<file path="src/rtl/itoh_tsujii_pkg.sv">
// Shared definitions for the GF(2^283) Itoh-Tsujii inversion control path and datapath.
package itoh_tsujii_pkg;

  localparam int NUM_STEPS = 11;
  localparam int CNT_W     = 8;
  localparam int FIELD_M   = 283;
  localparam int STEP_W    = 4;

  typedef enum logic [2:0] {
    IDLE,
    LOAD,
    FETCH,
    SQUARE,
    MUL_REQ,
    MUL_WAIT,
    FINAL_SQ,
    DONE
  } itoh_state_t;

endpackage

</file>
<file path="src/rtl/itoh_tsujii_sequencer_sq_down_counter.sv">
// Squaring-run counter: loaded with a chain step's squaring count, flags the last squaring.
module sq_down_counter
  import itoh_tsujii_pkg::*;
#(
  parameter int W = CNT_W
) (
  input  logic         clk,
  input  logic         rst,
  input  logic         load,
  input  logic [W-1:0] load_val,
  input  logic         dec,
  output logic         last
);

  logic [W-1:0] count;

  // Saturates at zero so a stray decrement can never wrap into a huge run.
  always_ff @(posedge clk) begin
    if (rst) begin
      count <= '0;
    end else if (load) begin
      count <= load_val;
    end else if (dec && (count != '0)) begin
      count <= count - W'(1);
    end
  end

  assign last = (count == W'(1));

endmodule

</file>
<file path="src/rtl/itoh_tsujii_sequencer.sv">
// Control FSM for Itoh-Tsujii inversion: walks the addition-chain ROM and strobes the
// field datapath with load, save, square and multiply commands.
module itoh_tsujii_sequencer
  import itoh_tsujii_pkg::*;
#(
  parameter int NUM_STEPS = itoh_tsujii_pkg::NUM_STEPS,
  parameter int CNT_W     = itoh_tsujii_pkg::CNT_W
) (
  input  logic             clk,
  input  logic             rst,
  input  logic             start,
  output logic             busy,
  output logic             done,
  output logic [3:0]       rom_addr,
  input  logic [CNT_W-1:0] rom_data,
  output logic             load_t,
  output logic             save_b,
  output logic             sq_en,
  output logic             mul_start,
  output logic             mul_sel,
  input  logic             mul_done
);

  itoh_state_t       state;
  logic [STEP_W-1:0] step;
  logic              sq_last;
  logic              rom_is_one;

  assign rom_is_one = (rom_data == CNT_W'(1));

  sq_down_counter #(.W(CNT_W)) u_sq_cnt (
    .clk      (clk),
    .rst      (rst),
    .load     (state == FETCH),
    .load_val (rom_data),
    .dec      (state == SQUARE),
    .last     (sq_last)
  );

  // A step value of 1 is the "square then multiply by a" step; every other step
  // snapshots T into B first and multiplies by that snapshot.
  always_ff @(posedge clk) begin
    if (rst) begin
      state   <= IDLE;
      step    <= '0;
      mul_sel <= 1'b0;
    end else begin
      case (state)
        IDLE: begin
          if (start) state <= LOAD;
        end
        LOAD: begin
          step  <= '0;
          state <= FETCH;
        end
        FETCH: begin
          mul_sel <= rom_is_one;
          state   <= (rom_data == '0) ? MUL_REQ : SQUARE;
        end
        SQUARE: begin
          if (sq_last) state <= MUL_REQ;
        end
        MUL_REQ: begin
          state <= MUL_WAIT;
        end
        MUL_WAIT: begin
          if (mul_done) begin
            if (step == STEP_W'(NUM_STEPS - 1)) begin
              mul_sel <= 1'b0;
              state   <= FINAL_SQ;
            end else begin
              step  <= step + STEP_W'(1);
              state <= FETCH;
            end
          end
        end
        FINAL_SQ: begin
          state <= DONE;
        end
        DONE: begin
          step  <= '0;
          state <= IDLE;
        end
        default: begin
          state <= IDLE;
        end
      endcase
    end
  end

  assign busy      = (state != IDLE);
  assign done      = (state == DONE);
  assign load_t    = (state == LOAD);
  assign sq_en     = (state == SQUARE) || (state == FINAL_SQ);
  assign mul_start = (state == MUL_REQ);
  // save_b follows the combinational ROM word of the step being fetched.
  assign save_b    = (state == FETCH) && !rom_is_one;
  assign rom_addr  = step;

endmodule
</file>
<file path="config.mk">
export PLATFORM = asap7
export DESIGN_NAME = itoh_tsujii_sequencer
export DESIGN_NICKNAME = d
export VERILOG_FILES = /design/src/rtl/itoh_tsujii_pkg.sv /design/src/rtl/itoh_tsujii_sequencer_sq_down_counter.sv /design/src/rtl/itoh_tsujii_sequencer.sv
export SDC_FILE = /design/constraint.sdc
export NUM_CORES = 1
export LEC_CHECK = 0
export ABC_CLOCK_PERIOD_IN_PS = 580
export BUFFER_PORTS_ARGS = -buffer_cell BUFx2_ASAP7_75t_R
export CAP_MARGIN = 20
export CORE_UTILIZATION = 30
export CORNER = TC
export DETAILED_ROUTE_END_ITERATION = 16
export HOLD_SLACK_MARGIN = 8.0
export PLACE_DENSITY = 0.58
export SYNTH_ARGS = -nofsm -noshare
export SYNTH_HDL_FRONTEND = slang
export SYNTH_SLANG_ARGS = --single-unit
export TNS_END_PERCENT = 30
</file>
<file path="constraint.sdc">
# times in ps, capacitances in fF
create_clock -name clk -period 580 [get_ports clk]
set_input_delay 29 -clock clk [delete_from_list [all_inputs] [get_ports clk]]
set_output_delay 29 -clock clk [all_outputs]
set_load 10 [all_outputs]
</file>
==> results.sh, run 1 <==
export IMPL_min_path_type="primary input to register"
export IMPL_drv_slew=0
export IMPL_synth_cell_type_count=30
export IMPL_worstPathCellList="INVx2 > OR3x1 > AOI21x1 > BUFx2"
export IMPL_dpl_hpwl_um=265
export IMPL_critical_path_class="register to output port"
export IMPL_worst_slew_pin_transition_ps=113
export IMPL_number_of_global_route_vias_before_repair=1265
export IMPL_cts_tree="done"
export IMPL_register_bit_count_reported_by_yosys=16
export IMPL_die_h_um=9.38
export IMPL_critical_path_top_delay_family="flip-flops"
export IMPL_clock_sinks=16
export IMPL_max_stage_delay_ps=95
export IMPL_slowest_stage="DFFHQNx1_ASAP7_75t_R"
export IMPL_route_detailed_drc=0
export IMPL_final_layout_size_suffix_gt1_share_pct=41.9
export IMPL_portBuffers=22
export IMPL_synthesis_instances=140
export IMPL_cp_end_kind="output port"
export IMPL_cts_resized_gates=0
export IMPL_timing_hold_violations_final=0
export IMPL_critPathMaxFanout=12
export IMPL_timing_final_crit_share_pct=57.8
export IMPL_skew_ps=3.42
export IMPL_grt_first_pass_wirelength_um=571
export IMPL_power_density_nw_per_um2=8670
export IMPL_crit_buf_inv=2
export IMPL_worst_slew_margin_rel_pct=64.7
export IMPL_io_pins=23
export IMPL_cts_buffers_inserted=3
export IMPL_grt_max_degree=15
export IMPL_fp_coreArea_um2=53.5
export IMPL_clock_fmax_mhz=2980
export IMPL_vias=1356
export IMPL_postSynthNetCount=152
export IMPL_synth_seq_area_share_pct=28.5
export IMPL_drt_wirelength_per_cell_um=1.67
export IMPL_place_congestion=0.523
export IMPL_clock_tree_htree_level_count=1
export IMPL_clock_root_buffer="BUFx2_ASAP7_75t_R"
export IMPL_finalSetupViolCount=0
export IMPL_globalRoute_totalOverflow=0
export IMPL_layout_nets=174
export IMPL_antenna_cells_inserted=0
export IMPL_area_growth_synth_to_final_pct=17.9
export IMPL_cp_required_ps=551
export IMPL_groute_usage_overall_pct=5.00
export IMPL_drt_iter0_markers=9
export IMPL_syn_area_per_cell_um2=0.117
export IMPL_floorplan_row_count=27
export IMPL_run_status="finished clean"
export IMPL_maxCapViolCount=0
export IMPL_die_area_um2=88.0
export IMPL_die_width_um=9.38
export IMPL_cp_data_arrival_time_ps=306
export IMPL_utilization_of_the_core_after_routing_pct=36.0
export IMPL_startpoint_type_of_the_worst_setup_path="register"
export IMPL_max_vdd_ir_drop_v=0.00142
export IMPL_clkTransAtPathRegs_ps=30
export IMPL_aggregate_routed_wire_length_um=357
export IMPL_starting_density_pct=30.5
export IMPL_synth_warnings=1
export IMPL_first_pass_iters=4
export IMPL_detail_route_antenna_nets=0
export IMPL_tns_ps=0
export IMPL_synthesis_area_um2=16.3
export IMPL_clock_latency_ps=44
export IMPL_static_leakage_power_nw=17.0
export IMPL_clk_path_buf_depth=2
export IMPL_final_period_minus_worst_setup_slack_ps=335
export IMPL_rsz0062_at_grt="false"
export IMPL_detail_routed_via_count_per_cell=6.34
## registers in the layout, indices dropped and copies added, names as in the netlist
signal and cells:
state 3, mul_sel 1, u_sq_cnt.count 8, rom_addr 4
## layer usage
layer  up-vias  routed length, µm  GRT usage [%]
M7           -                  0              0
M6           0                  0              0
M5           0                  4          0.490
M4           8                 32           2.77
M3          69                165           9.57
M2         742                154           11.4
M1         537                  -              -
## kinds of logic (layout without fill, tap and decap cells)
logic type | after synthesis | in the layout | share of synthesized area [%]
buffers and inverters | 27 | 47 | 9.46
AO/OA/AOI/OAI | 34 | 34 | 23.7
AND/OR/NAND/NOR | 59 | 59 | 34.3
flip-flops | 16 | 16 | 28.5
XOR/XNOR | 4 | 4 | 3.93
## Yosys cell counts (all sizes together)
cell    count  area [µm²]
INV        21        1.01
DFFHQN     16        4.67
AND2       13        1.14
OR3        12        1.05
AND3       10       0.875
OA21       10        1.02
AO21        7       0.612
AOI21       6       0.700
BUF         6       0.539
OA211       5       0.583
AND5        4       0.467
NAND2       4       0.350
AND4        3       0.321
NOR2        3       0.262
OR4         3       0.306
OR5         3       0.350
XNOR2       3       0.481
NAND3       2       0.321
OAI21       2       0.233
OR2         2       0.175
AO221       1       0.146
AO31        1       0.233
AO33        1       0.146
AOI221      1       0.204
XOR2        1       0.160
## placed cells by master, fill, tap and decap left out, drive strengths merged
| cell type | netlist | layout |
|---|---|---|
| AND2 | 13 | 13 |
| AND3 | 10 | 10 |
| AND4 | 3 | 3 |
| AND5 | 4 | 4 |
| AO21 | 7 | 7 |
| AO221 | 1 | 1 |
| AO31 | 1 | 1 |
| AO33 | 1 | 1 |
| AOI21 | 6 | 6 |
| AOI221 | 1 | 1 |
| BUF | 6 | 26 |
| DFFHQN | 16 | 16 |
| INV | 21 | 21 |
| NAND2 | 4 | 4 |
| NAND3 | 2 | 2 |
| NOR2 | 3 | 3 |
| OA21 | 10 | 10 |
| OA211 | 5 | 5 |
| OAI21 | 2 | 2 |
| OR2 | 2 | 2 |
| OR3 | 12 | 12 |
| OR4 | 3 | 3 |
| OR5 | 3 | 3 |
| XNOR2 | 3 | 3 |
| XOR2 | 1 | 1 |
## power breakdown
group	total, mW	switching [mW]	leakage [nW]	internal, mW
Clock	0.0159	0.0105	0.205	0.00541
Sequential	0.0578	0.0131	3.55	0.0447
Combinational	0.0934	0.0512	13.3	0.0422
Total	0.167	0.0748	17.0	0.0924
## metrics by stage
stage | total power, mW | setup WS, ps | cells | area (µm²) | hold WS [ps]
2_1_floorplan | 0.143 | 328 | 140 | 16.3 | 23.7
3_3_place_gp | 0.151 | 303 | 210 | 19.0 | 53.9
3_5_place_dp | 0.152 | 297 | 210 | 19.0 | 53.3
4_1_cts | 0.167 | 247 | 214 | 19.3 | 14.7
5_1_grt | 0.173 | 232 | 214 | 19.3 | 11.6
6_report | 0.167 | 245 | 214 | 19.3 | 14.3
## cell type report
type / count / area (µm²)
clock buffers: 3 / 0.219
inverters: 21 / 1.01
fillers: 266 / 34.3
flip-flops and latches: 16 / 4.67
well taps: 54 / 1.57
repair buffers: 23 / 1.68
multi-input cells: 97 / 10.1
## what timing repair did
action	4_1_cts	5_1_grt
setup buffers	0	0
hold endpoints to repair	2	0
hold buffers	1	0
## worst register-to-register path: cells and delay by family, from the launching register on
| kind | cells | stage delay [ps] |
|---|---|---|
| buffers and inverters | 1 | 39 |
| DFF | 1 | 95 |
| AOI/OAI and AO/OA | 1 | 15 |
| and+or+nand+nor | 3 | 129 |
## worst paths after layout
check / startpoint / end / slack (ps) / depth (start not counted)
worst max-delay path: state[2] / save_b / 245 / 4
worst min-delay path: rom_data[6] / u_sq_cnt.count[6] / 14 / 2
worst max register to register: state[2] / u_sq_cnt.count[3] / 291 / 5
worst min register to register: mul_sel / mul_sel / 71 / 2
(Power assumes the default switching activity.)
==> inputs of run 2 (changes only) <==
--- a/config.mk
+++ b/config.mk
@@ -5,7 +5,7 @@
 export SDC_FILE = /design/constraint.sdc
 export NUM_CORES = 1
 export LEC_CHECK = 0
-export ABC_CLOCK_PERIOD_IN_PS = 580
+export ABC_CLOCK_PERIOD_IN_PS = 350
 export BUFFER_PORTS_ARGS = -buffer_cell BUFx2_ASAP7_75t_R
 export CAP_MARGIN = 20
 export CORE_UTILIZATION = 30
==> constraint.sdc (replaced) <==
# times in ps, capacitances in fF
create_clock -name clk -period 350 [get_ports clk]
set_input_delay 17.5 -clock clk [delete_from_list [all_inputs] [get_ports clk]]
set_output_delay 17.5 -clock clk [all_outputs]
set_load 10 [all_outputs]
==> run 2 against run 1 <==
  * Routed wire length shrank 3.9%
  * First-iteration DRC count up 78%
  * Setup slack worse by 190 ps
  * Clock-buffer cell count rose by 1
  * Via count is 2.9% lower
  * Global-route usage hardly changed
==> results.sh, run 2 (synthesis gave the netlist of run 1 again) <==
export IMPL_run_status="finished clean"
export IMPL_layout_cells_non_filler=223
export IMPL_hold_worst_slack_ps=9.57
export IMPL_clock_latency_ps=45
export IMPL_finalSetupViolCount=0
export IMPL_critPathMaxFanout=9
export IMPL_cp_required_ps=333
export IMPL_clock_sinks=16
export IMPL_power_switching_fraction_pct=43.6
export IMPL_slowest_stage="DFFHQNx1_ASAP7_75t_R"
export IMPL_clock_tree_htree_level_count=1
export IMPL_aggregate_routed_wire_length_um=343
export IMPL_final_period_minus_worst_setup_slack_ps=291
export IMPL_power_density_nw_per_um2=14300
export IMPL_worst_slew_pin_transition_ps=85.5
export IMPL_route_detailed_drc=0
export IMPL_area_growth_synth_to_final_pct=22.5
export IMPL_first_pass_iters=3
export IMPL_portBuffers=22
export IMPL_tns_ps=0
export IMPL_crit_buf_inv=2
export IMPL_starting_density_pct=30.5
export IMPL_m4_wirelength_um=35
export IMPL_power_switching_mw=0.125
export IMPL_cellInternalPower_mw=0.162
export IMPL_reg2regPathDepth=5
export IMPL_max_vdd_ir_drop_v=0.00244
export IMPL_critical_path_top_delay_family="flip-flops"
export IMPL_groute_usage_overall_pct=5.01
export IMPL_post_cts_setup_buffers=0
export IMPL_floorplan_row_count=27
export IMPL_detail_route_wirelength_m2_um=145
export IMPL_die_width_um=9.38
export IMPL_detail_route_antenna_nets=0
export IMPL_startpoint_type_of_the_worst_setup_path="register"
export IMPL_grt_first_pass_wirelength_um=571
export IMPL_cts_buffers_inserted=3
export IMPL_timing_final_crit_share_pct=83.1
export IMPL_critical_path_class="register to output port"
export IMPL_regMostFlops="u_sq_cnt.count"
export IMPL_drt_iter0_markers=16
export IMPL_dpl_hpwl_um=262
export IMPL_layout_nets=182
export IMPL_hold_path_endpoint="u_sq_cnt.count[5]"
export IMPL_die_h_um=9.38
export IMPL_drv_slew=0
export IMPL_r2r_setup_slack_ps=96
export IMPL_p_comb_share_pct=57.8
export IMPL_die_area_um2=88.0
export IMPL_detail_routed_via_count_per_cell=5.91
export IMPL_final_layout_size_suffix_gt1_share_pct=45.0
export IMPL_vias=1317
export IMPL_globalRoute_totalOverflow=0
export IMPL_cp_end_kind="output port"
export IMPL_clock_fmax_mhz=3440
export IMPL_antenna_cells_inserted=0
export IMPL_worst_slew_margin_rel_pct=73.3
export IMPL_rsz0062_at_grt="false"
export IMPL_clock_root_buffer="BUFx2_ASAP7_75t_R"
export IMPL_cp_data_arrival_time_ps=273
export IMPL_grt_max_degree=13
export IMPL_largest_register_ff_count=8
export IMPL_clkPwrFrac_pct=11.3
export IMPL_clk_path_buf_depth=2
export IMPL_mostFrequentLayoutCell="BUFx2_ASAP7_75t_R"
export IMPL_top_signal_layer_used="M5"
export IMPL_skew_ps=3.94
export IMPL_maxCapViolCount=0
export IMPL_place_congestion=0.519
export IMPL_drt_wirelength_per_cell_um=1.54
export IMPL_static_leakage_power_nw=18.0
export IMPL_min_path_type="primary input to register"
export IMPL_min_path_cells=3
export IMPL_worstReg2RegStart="state[0]"
export IMPL_timing_critical_path_from="state[0]"
export IMPL_timing_rr_end="u_sq_cnt.count[3]"
export IMPL_power_mw=0.286
export IMPL_max_stage_delay_ps=76
export IMPL_fillCellCount=269
export IMPL_setup_slack_ps=59.2
export IMPL_post_placement_worst_setup_slack_ps=98.8
export IMPL_io_pins=23
export IMPL_clkTransAtPathRegs_ps=31
export IMPL_fp_coreArea_um2=53.5
export IMPL_timing_hold_violations_final=0
export IMPL_power_frac_seq_pct=30.9
export IMPL_m3_wire_len_um=156
export IMPL_worstPathCellList="INVx2 > OR3x1 > AOI21x1 > BUFx2"
export IMPL_commonest_cells_after_routing_fill_and_taps_aside="BUFx2_ASAP7_75t_R, INVx1_ASAP7_75t_R, DFFHQNx1_ASAP7_75t_R"
export IMPL_cts_tree="done"
export IMPL_number_of_global_route_vias_before_repair=1265
export IMPL_hold_path_startpoint="rom_data[5]"
export IMPL_placedCellCount=213
## run 2: changes by cell type in the layout (fill, tap and decap cells not counted)
cell                change
BUFx2_ASAP7_75t_R       +5
BUFx4f_ASAP7_75t_R      +1
BUFx3_ASAP7_75t_R       +3
## run 2: area by class of cell
| cell class | instances | area, µm² | area share (%) |
|---|---|---|---|
| multi-input cells | 97 | 10.1 | 50.6 |
| flip-flops and latches | 16 | 4.67 | 23.3 |
| repair buffers | 31 | 2.30 | 11.5 |
| well taps | 54 | 1.57 | 7.87 |
| inverters | 21 | 1.01 | 5.03 |
| clock buffers | 4 | 0.335 | 1.68 |
## run 2: worst max path at each step
stage / endpoint / cells past startpoint / slack [ps]
CTS: save_b / 4 / 59
global route: save_b / 4 / 49
floorplan: state[1] / 5 / 98
detailed placement: rom_addr[3] / 5 / 99
finish: save_b / 4 / 59
global placement: rom_addr[3] / 5 / 102
## run 2: stage by stage
step / utilization, % / cell area [µm²]
after floorplan: - / 16.3
after global placement: 35.9 / 19.2
after detailed placement: 35.9 / 19.2
after CTS: 37.3 / 19.9
after global routing: 37.4 / 20.0
final: 37.4 / 20.0
## run 2: tightest hold or removal path, cell delays in order
cell and delay (ps):
BUFx2_ASAP7_75t_R 16, OA21x2_ASAP7_75t_R 23, AND3x1_ASAP7_75t_R 15
## run 2: metal layers
metal,vias up,GRT usage [%]
M1,554,-
M2,682,11.8
M3,70,9.21
M4,11,2.63
M5,0,0.736
M6,0,0
M7,-,0
## run 2: what timing repair did
action / CTS / global route
setup endpoints to repair: 0 / 0
hold endpoints to repair: 5 / 1
hold buffers: 5 / 1
gates resized for setup: 0 / 0
## run 2: power by group through the flow
| stage | Sequential (mW) | Clock, mW | Combinational, mW |
|---|---|---|---|
| after floorplan | 0.0887 | 0 | 0.148 |
| after global placement | 0.0908 | 0 | 0.164 |
| after detailed placement | 0.0907 | 0 | 0.163 |
| after CTS | 0.0882 | 0.0331 | 0.165 |
| after global routing | 0.0895 | 0.0343 | 0.172 |
| final | 0.0885 | 0.0324 | 0.166 |
==> inputs of run 3 (changes only) <==
--- a/config.mk
+++ b/config.mk
@@ -5,7 +5,7 @@
 export SDC_FILE = /design/constraint.sdc
 export NUM_CORES = 1
 export LEC_CHECK = 0
-export ABC_CLOCK_PERIOD_IN_PS = 350
+export ABC_CLOCK_PERIOD_IN_PS = 290
 export BUFFER_PORTS_ARGS = -buffer_cell BUFx2_ASAP7_75t_R
 export CAP_MARGIN = 20
 export CORE_UTILIZATION = 30
==> constraint.sdc (replaced) <==
# times in ps, capacitances in fF
create_clock -name clk -period 290 [get_ports clk]
set_input_delay 14.5 -clock clk [delete_from_list [all_inputs] [get_ports clk]]
set_output_delay 14.5 -clock clk [all_outputs]
set_load 10 [all_outputs]
==> run 3 against run 2 <==
  * Power up 22%
  * Clock power up 22%
  * First-iteration DRC count grew 38%
  * Register-to-register slack lost 66 ps
  * Cell area grew 1.2%
  * Critical path type unchanged
  * Largest power group unchanged
==> results.sh, run 3 (synthesis gave the netlist of run 1 again) <==
export IMPL_route_detailed_drc=0
export IMPL_seq_area_um2=4.68
export IMPL_critPathMaxFanout=9
export IMPL_slowest_stage="DFFHQNx1_ASAP7_75t_R"
export IMPL_timing_hold_violations_final=0
export IMPL_hold_worst_slack_ps=11.9
export IMPL_detail_route_antenna_nets=0
export IMPL_clock_latency_ps=45
export IMPL_die_area_um2=88.0
export IMPL_die_width_um=9.38
export IMPL_m4_wirelength_um=36
export IMPL_timing_final_crit_share_pct=95.6
export IMPL_static_leakage_power_nw=18.4
export IMPL_p_comb_share_pct=57.5
export IMPL_aggregate_routed_wire_length_um=358
export IMPL_cellInternalPower_mw=0.198
export IMPL_worst_slew_pin_transition_ps=87.4
export IMPL_fillCellCount=286
export IMPL_m3_wire_len_um=170
export IMPL_vias=1360
export IMPL_die_h_um=9.38
export IMPL_globalRoute_totalOverflow=0
export IMPL_min_path_cells=3
export IMPL_clkTransAtPathRegs_ps=32
export IMPL_layout_nets=185
export IMPL_clkPwrFrac_pct=11.3
export IMPL_area_occupied_by_multi_input_gates_um2=10.1
export IMPL_clock_fmax_mhz=3610
export IMPL_startpoint_type_of_the_worst_setup_path="register"
export IMPL_tns_ps=0
export IMPL_cp_data_arrival_time_ps=263
export IMPL_dpl_hpwl_um=272
export IMPL_fp_coreArea_um2=53.5
export IMPL_maxCapViolCount=0
export IMPL_io_pins=23
export IMPL_max_vdd_ir_drop_v=0.00292
export IMPL_reg2regPathDepth=5
export IMPL_grt_max_degree=13
export IMPL_post_cts_setup_buffers=0
export IMPL_final_layout_size_suffix_gt1_share_pct=46.5
export IMPL_drt_iter0_markers=22
export IMPL_antenna_cells_inserted=0
export IMPL_grt_first_pass_wirelength_um=584
export IMPL_clock_root_buffer="BUFx2_ASAP7_75t_R"
export IMPL_min_path_type="primary input to register"
export IMPL_clk_path_buf_depth=2
export IMPL_run_status="finished clean"
export IMPL_starting_density_pct=30.5
export IMPL_power_switching_mw=0.151
export IMPL_critical_path_class="register to output port"
export IMPL_detail_routed_via_count_per_cell=6.02
export IMPL_final_period_minus_worst_setup_slack_ps=277
export IMPL_detail_route_wirelength_m2_um=148
export IMPL_first_pass_iters=4
export IMPL_hold_path_startpoint="rom_data[4]"
export IMPL_cp_required_ps=276
export IMPL_clock_tree_htree_level_count=1
export IMPL_max_stage_delay_ps=66
export IMPL_largest_register_ff_count=8
export IMPL_groute_usage_overall_pct=5.19
export IMPL_cts_tree="done"
export IMPL_cp_end_kind="output port"
export IMPL_finalSetupViolCount=0
export IMPL_worst_slew_margin_rel_pct=72.7
export IMPL_power_density_nw_per_um2=17200
export IMPL_mostFrequentLayoutCell="BUFx2_ASAP7_75t_R"
export IMPL_skew_ps=4.13
export IMPL_number_of_global_route_vias_before_repair=1291
export IMPL_commonest_cells_after_routing_fill_and_taps_aside="BUFx2_ASAP7_75t_R, INVx1_ASAP7_75t_R, DFFHQNx1_ASAP7_75t_R"
export IMPL_rsz0062_at_grt="false"
export IMPL_cts_buffers_inserted=3
export IMPL_clock_sinks=16
export IMPL_timing_critical_path_from="state[2]"
export IMPL_power_switching_fraction_pct=43.3
export IMPL_portBuffers=22
export IMPL_power_frac_seq_pct=31.2
export IMPL_drt_wirelength_per_cell_um=1.58
export IMPL_regMostFlops="u_sq_cnt.count"
export IMPL_area_growth_synth_to_final_pct=24.0
export IMPL_worstPathCellList="INVx2 > OR3x1 > AOI21x1 > BUFx2"
export IMPL_floorplan_row_count=27
export IMPL_place_congestion=0.510
export IMPL_worstReg2RegStart="state[0]"
export IMPL_drv_slew=0
## run 3: cell count changes in the layout (fill, tap and decap cells not counted)
cell / delta
BUFx2_ASAP7_75t_R: +2
DFFHQNx1_ASAP7_75t_R: -1
BUFx3_ASAP7_75t_R: +1
DFFHQNx2_ASAP7_75t_R: +1
## run 3: worst max-delay path, delay by kind of cell, from the launching register on
kind	cells	cell delay (ps)
AOI/OAI and AO/OA	1	23
buffers and inverters	2	67
DFF	1	66
and+or+nand+nor	1	59
## run 3: layout make-up
class | instances | area share (%)
Tap cell | 54 | 7.77
Multi-Input combinational cell | 97 | 50.0
Clock buffer | 4 | 1.65
Timing Repair Buffer | 34 | 12.5
Sequential cell | 16 | 23.1
Inverter | 21 | 4.96
## run 3: layer usage
| metal | global-route usage [%] | part of all wire, % | vias to the layer above |
|---|---|---|---|
| M1 | - | - | 560 |
| M2 | 12.0 | 41 | 723 |
| M3 | 9.97 | 47 | 69 |
| M4 | 2.72 | 10 | 8 |
| M5 | 0.441 | 0.84 | 0 |
| M6 | 0 | 0 | 0 |
| M7 | 0 | 0 | - |
## run 3: stage by stage
step | instances | setup slack [ps] | cell area, µm² | utilization, % | power (mW)
floorplan | 140 | 37.6 | 16.3 | - | 0.286
global placement | 214 | 35.4 | 19.3 | 36.1 | 0.309
detailed placement | 214 | 31.6 | 19.3 | 36.1 | 0.309
CTS | 226 | 2.93 | 20.3 | 37.8 | 0.349
global route | 226 | 3.35 | 20.3 | 37.9 | 0.362
finish | 226 | 12.8 | 20.3 | 37.9 | 0.349
## run 3: worst paths after layout
check / slack, ps / endpoint
hold reg to reg: 71 / mul_sel
setup / recovery: 13 / save_b
setup reg to reg: 30 / u_sq_cnt.count[2]
hold / removal: 12 / u_sq_cnt.count[4]
## run 3: power by group through the flow
stage               clock network (mW)  logic, mW  registers [mW]
floorplan                            0      0.179           0.107
global placement                     0      0.197           0.111
detailed placement                   0      0.198           0.112
CTS                             0.0398      0.201           0.108
global route                    0.0414      0.210           0.110
finish                          0.0394      0.201           0.109
## run 3: timing repair
| action | 4_1_cts | 5_1_grt |
|---|---|---|
| gates resized for setup | 0 | 1 |
| setup endpoints to repair | 0 | 1 |
| hold buffers | 8 | 0 |
| endpoints found under the hold margin | 8 | 0 |
